--- src/rtl/imem_loader.sv ---
// Instruction-memory loader: big-endian byte stream -> one IMEM write per 32-bit word.
// Define IMEM_LOADER_CHECKSUM_EN to require a trailing XOR checksum byte per frame.
module imem_loader #(
   parameter int ADDR_W = 5
) (
   input  logic              clk,
   input  logic              rst,
   input  logic [7:0]        in_data,
   input  logic              in_valid,
   output logic              in_ready,
   input  logic              restart,
   output logic              wr_en,
   output logic [ADDR_W-1:0] wr_addr,
   output logic [31:0]       wr_data,
   output logic              cpu_hold,
   output logic              done,
   output logic              error
);

   localparam int unsigned DEPTH = 2**ADDR_W;

   // S_FLUSH spans the cycle in which the final word is being written, so the
   // core is only released once that word has landed.
   typedef enum logic [2:0] {
      S_IDLE,
      S_LOAD,
`ifdef IMEM_LOADER_CHECKSUM_EN
      S_CHECK,
`endif
      S_FLUSH,
      S_DONE,
      S_ERROR
   } state_t;

   state_t            r_state;
   state_t            w_state_nxt;
   logic              r_in_ready;
   logic              r_done;
   logic              r_error;
   logic              r_cpu_hold;
   logic              w_ready_nxt;
   logic              w_done_nxt;
   logic              w_error_nxt;
   logic              w_hold_nxt;

   logic [1:0]        r_byte_cnt;
   logic [ADDR_W:0]   r_index;
   logic [ADDR_W:0]   r_count;
   logic [23:0]       r_word;
   logic              r_wr_en;
   logic [ADDR_W-1:0] r_wr_addr;
   logic [31:0]       r_wr_data;
`ifdef IMEM_LOADER_CHECKSUM_EN
   logic [7:0]        r_xor;
`endif

   logic              w_accept;
   logic              w_word_end;
   logic              w_last_word;
   logic              w_count_bad;
   logic [ADDR_W:0]   w_index_inc;

   assign w_accept    = in_valid && r_in_ready;
   assign w_word_end  = w_accept && (r_byte_cnt == 2'd3);
   assign w_index_inc = r_index + 1'b1;
   assign w_last_word = w_word_end && (w_index_inc == r_count);
   assign w_count_bad = (in_data == 8'd0) || (32'(in_data) > DEPTH);

   always_comb begin
      // NOTE: every variable gets a default first so no path can infer a latch.
      w_state_nxt = r_state;
      w_ready_nxt = 1'b0;
      w_done_nxt  = 1'b0;
      w_error_nxt = 1'b0;
      w_hold_nxt  = 1'b1;
      case (r_state)
         S_IDLE:  if (w_accept) w_state_nxt = w_count_bad ? S_ERROR : S_LOAD;
`ifdef IMEM_LOADER_CHECKSUM_EN
         S_LOAD:  if (w_last_word) w_state_nxt = S_CHECK;
         S_CHECK: if (w_accept) w_state_nxt = (in_data == r_xor) ? S_FLUSH : S_ERROR;
`else
         S_LOAD:  if (w_last_word) w_state_nxt = S_FLUSH;
`endif
         S_FLUSH: w_state_nxt = S_DONE;
         S_DONE:  if (restart) w_state_nxt = S_IDLE;
         S_ERROR: if (restart) w_state_nxt = S_IDLE;
         default: w_state_nxt = S_IDLE;
      endcase

      // Status outputs are decoded from the next state so they can be registered.
      case (w_state_nxt)
         S_IDLE:  w_ready_nxt = 1'b1;
         S_LOAD:  w_ready_nxt = 1'b1;
`ifdef IMEM_LOADER_CHECKSUM_EN
         S_CHECK: w_ready_nxt = 1'b1;
`endif
         S_DONE: begin
            w_done_nxt = 1'b1;
            w_hold_nxt = 1'b0;
         end
         S_ERROR: w_error_nxt = 1'b1;
         default: w_ready_nxt = 1'b0;
      endcase
   end

   // NOTE: sequential state uses non-blocking assignments so every flop samples pre-edge values.
   always_ff @(posedge clk or negedge rst) begin
      if (!rst) begin
         r_state    <= S_IDLE;
         r_in_ready <= 1'b1;
         r_done     <= 1'b0;
         r_error    <= 1'b0;
         r_cpu_hold <= 1'b1;
      end else begin
         r_state    <= w_state_nxt;
         r_in_ready <= w_ready_nxt;
         r_done     <= w_done_nxt;
         r_error    <= w_error_nxt;
         r_cpu_hold <= w_hold_nxt;
      end
   end

   always_ff @(posedge clk or negedge rst) begin
      if (!rst) begin
         r_byte_cnt <= '0;
         r_index    <= '0;
         r_count    <= '0;
         r_word     <= '0;
         r_wr_en    <= 1'b0;
         r_wr_addr  <= '0;
         r_wr_data  <= '0;
`ifdef IMEM_LOADER_CHECKSUM_EN
         r_xor      <= '0;
`endif
      end else begin
         r_wr_en <= 1'b0;
         if (r_state == S_IDLE) begin
            r_byte_cnt <= '0;
            r_index    <= '0;
`ifdef IMEM_LOADER_CHECKSUM_EN
            r_xor      <= '0;
`endif
            if (w_accept) r_count <= (ADDR_W+1)'(in_data);
         end else if ((r_state == S_LOAD) && w_accept) begin
            // The 2-bit byte counter wraps 3 -> 0, which clears it at each word end.
            r_word     <= {r_word[15:0], in_data};
            r_byte_cnt <= r_byte_cnt + 2'd1;
`ifdef IMEM_LOADER_CHECKSUM_EN
            r_xor      <= r_xor ^ in_data;
`endif
            if (w_word_end) begin
               r_wr_en   <= 1'b1;
               r_wr_addr <= r_index[ADDR_W-1:0];
               r_wr_data <= {r_word, in_data};
               r_index   <= w_index_inc;
            end
         end
      end
   end

   assign in_ready = r_in_ready;
   assign done     = r_done;
   assign error    = r_error;
   assign cpu_hold = r_cpu_hold;
   assign wr_en    = r_wr_en;
   assign wr_addr  = r_wr_addr;
   assign wr_data  = r_wr_data;

endmodule

--- config.mk ---
export PLATFORM = asap7
export DESIGN_NAME = imem_loader
export DESIGN_NICKNAME = d
export VERILOG_FILES = /design/src/rtl/imem_loader.sv
export SDC_FILE = /design/constraint.sdc
export NUM_CORES = 1
export LEC_CHECK = 0
export BUFFER_PORTS_ARGS = -buffer_cell BUFx2_ASAP7_75t_R
export CORE_MARGIN = 1.5
export CORE_UTILIZATION = 60
export CORNER = BC
export CTS_CLUSTER_DIAMETER = 5
export DETAILED_ROUTE_END_ITERATION = 10
export PLACE_DENSITY = 0.84
export SLEW_MARGIN = 30
export SYNTH_ARGS = -nofsm -noshare
export SYNTH_HDL_FRONTEND = slang
export SYNTH_SLANG_ARGS = --single-unit
--- constraint.sdc ---
# times in ps, capacitances in fF
create_clock -name clk -period 515 [get_ports clk]
set_clock_uncertainty 10 [all_clocks]
set_input_delay 51.5 -clock clk [delete_from_list [all_inputs] [get_ports clk]]
set_output_delay 51.5 -clock clk [all_outputs]
set_load 1 [all_outputs]
==> run_results.csv <==
group,metric,value,unit
outcome,outcome,"finished, final reports clean",
critical_path,cpPeakStageDelay,94,ps
finish,regArea,31.1,um^2
sta,worstMarginPinSlew,216,ps
finish,instances_no_fill,554,
job,maxCapViolCount,0,
critical_path,r2r-start,"error",
synthesis,ys_seq_elements,82,
sta,worst_slack,148,ps
clock_network,postCtsSetupBuffers,0,
critical_path,cp-start-kind,"register",
clock_network,cts_tree,"done",
sta,fmax,2720,MHz
sta,relSlewSlack,32.4,%
place,place_ws,185,ps
pwr,p_total,621,uW
critical_path,crit_fanout,70,
sta,tns,0,ps
sta,slew_viol_final,0,
routing,drc,0,
floorplanning,coreArea,87.2,um^2
floorplanning,ios,54,
routing,drt_iter0_markers,105,
synthesis,synth_area,54.9,um^2
floorplanning,start_util,62.9,%
global_routing,grt_util_all_layers,7.13,%
floorplanning,row_count,34,
place,dp_hpwl,656,um
critical_path,end_kind,"register",
synthesis,ys_async_sr_fraction,100,%
sta,hold_viol,0,
critical_path,r2r_cells,6,
pwr,p_leak,29.7,nW
synthesis,synth_comb_area_leader,"compound AO/OA/AOI/OAI gates",
hold_path,hold_depth,2,
place,postPlaceCellArea,63.0,um^2
critical_path,crit_family,"simple AND/OR/NAND/NOR gates",
floorplanning,dieArea,158,um^2
routing,ant_nets,0,
clock_network,cts_buffers,9,
hold_path,hold_start,"in_data[2]",
sta,finalSetupViolations,0,
finish,diodes,0,
critical_path,path_buf_inv,2,
routing,wire_per_inst,1.65,um
global_routing,grt_pass1_wl,1.50,mm
clock_network,cts_root_buf,"BUFx2",
global_routing,grt_max_degree,83,
synthesis,synth.distinct_cells,34,
clock_network,cts_resized,0,
synthesis,synth_xor_area_share,2.66,%
clock_network,cts_buffer_depth,2,
global_routing,grt_pass1_vias,3073,
synthesis,yosys.area_share.simple,16.5,%
place,placed_cells,537,
finish,drive_gt1_share,33.3,%
critical_path,rr_endpoint,"wr_data[7]",
finish,area_growth,17.5,%
clock_network,cts_num_sinks,82,
critical_path,path_cells,"INVx3 > OR5x1 > OR2x6 > INVx4 > AND2x2 > AO21x2",
routing,firstDrtPassIters,3,
routing,route.vias.total,3439,
finish,fin_nets,493,
finish,final_area,64.5,um^2
floorplanning,dieWidth,12.6,um
hold_path,worstHoldPathType,"in -> reg",
synthesis,synth_fa_ha_area_share,0,%
finish,multi_input_area,20.0,um^2
synthesis,synth_cells,350,
clock_network,clkLatencyLatePin,49,ps
critical_path,path_class,"reg -> reg",
clock_network,clk_pin_slew_worst_paths,32,ps
critical_path,cp_data_arrival_time,392,ps
finish,fin_util,73.9,%
floorplanning,die_h,12.6,um
sta,fin_crit,367,ps
synthesis,yosysSeqAreaShare,56.7,%
critical_path,critPathSlowestCell,"OR5x1",
clock_network,htreeDepth,3,
global_routing,grt_overflow_total,0,
routing,routed_via_density,6.21,
sta,period_share,71.3,%
pwr,peakVddDrop,2460,uV
pwr,power.density,9640,nW/um^2
critical_path,required,540,ps
place,gp_congestion,0.538,
critical_path,crit_start,"error",
sta,holdWs,6.69,ps
routing,drt-total-wl,915,um
critical_path,rrSetupSlack,148,ps
synthesis,synth_compound_area_share,17.3,%
synthesis,syn_avg_cell_area,0.157,um^2
sta,rsz0062_at_grt,"false",
place,portBuffers,53,
synthesis,synth_flop_cell,"DFFASRHQNx1",
hold_path,min_to,"r_word[2]",
finish,n_fill_cell,479,
synthesis,yosysWarnings,1,
[state kept, by name, indices dropped and copies added (netlist names)]
signal	count
r_word	24
cpu_hold	1
in_ready	1
wr_en	1
done	1
wr_addr	5
r_byte_cnt	2
error	1
r_index	6
wr_data	32
r_count	6
r_state	2
[cell usage after synthesis (4+ instances only)]
cell / instances / share of area (%)
OA21x2: 40 / 7.4
AND3x1: 6 / 0.96
NOR2x1: 12 / 1.9
AOI21x1: 18 / 3.8
BUFx2: 8 / 1.1
BUFx3: 5 / 0.80
OR3x1: 11 / 1.8
AO21x2: 10 / 1.9
NAND2x1: 35 / 5.6
AO21x1: 11 / 1.8
OAI21x1: 4 / 0.85
XNOR2x2: 4 / 1.2
INVx1: 52 / 4.1
AND2x2: 25 / 4.0
DFFASRHQNx1: 82 / 57
XOR2x2: 4 / 1.2
[placed cells by master, fill, tap and decap left out, types with 3 or more instances in the layout]
cell | Yosys | routed
NOR2x1 | 12 | 12
OR4x1 | 3 | 3
AND2x2 | 25 | 25
OAI21x1 | 4 | 4
INVx1 | 52 | 52
AND3x1 | 6 | 6
AOI21x1 | 18 | 18
OR3x1 | 11 | 11
BUFx2 | 8 | 63
TIEHIx1 | 1 | 82
DFFASRHQNx1 | 82 | 82
OA21x2 | 40 | 40
NAND2x1 | 35 | 35
AO21x2 | 10 | 10
XOR2x2 | 4 | 4
XNOR2x2 | 4 | 4
INVx4 | 1 | 4
AO21x1 | 11 | 11
[area by class of cell]
cell class	count	area share, %
flip-flops and latches	82	48.2
tie cells	82	5.56
clock inverters	5	0.679
clock buffers	11	1.49
multi-input cells	198	31.1
inverters	54	3.78
repair buffers	54	6.13
well taps	68	3.08
[worst max-delay path by stage]
| stage | slack (ps) | end | depth (start not counted) |
|---|---|---|---|
| 6_report | 148 | wr_data[7] | 6 |
| 5_1_grt | 151 | wr_data[3] | 6 |
| 4_1_cts | 183 | wr_data[2] | 6 |
| 3_5_place_dp | 185 | wr_data[2] | 7 |
| 3_3_place_gp | 185 | wr_data[0] | 7 |
| 2_1_floorplan | 306 | r_index[4] | 7 |
[report_power, final]
part	internal, mW	switching, mW
Sequential	0.273	0.0546
Clock	0.0458	0.0871
Combinational	0.0865	0.0743
Total	0.405	0.216
[cell families (layout without fill, tap and decap cells)]
family / after synthesis / in the layout
buffers and inverters: 69 / 124
XOR/XNOR: 9 / 9
AO/OA/AOI/OAI: 89 / 89
other: 1 / 82
AND/OR/NAND/NOR: 100 / 100
flip-flops: 82 / 82
[routing by layer]
metal	part of all wire, %	GRT usage [%]	wire length, um
M2	38	16.8	345
M3	47	13.1	433
M4	12	3.41	110
M5	2.7	1.97	25
M6	0	0	0
M7	0	0	0
[what timing repair did]
action                                 CTS  global route
hold buffers                             1             0
endpoints found under the hold margin    1             0
setup endpoints to repair                0             0
Note: power is estimated with default switching activity, not from simulation.
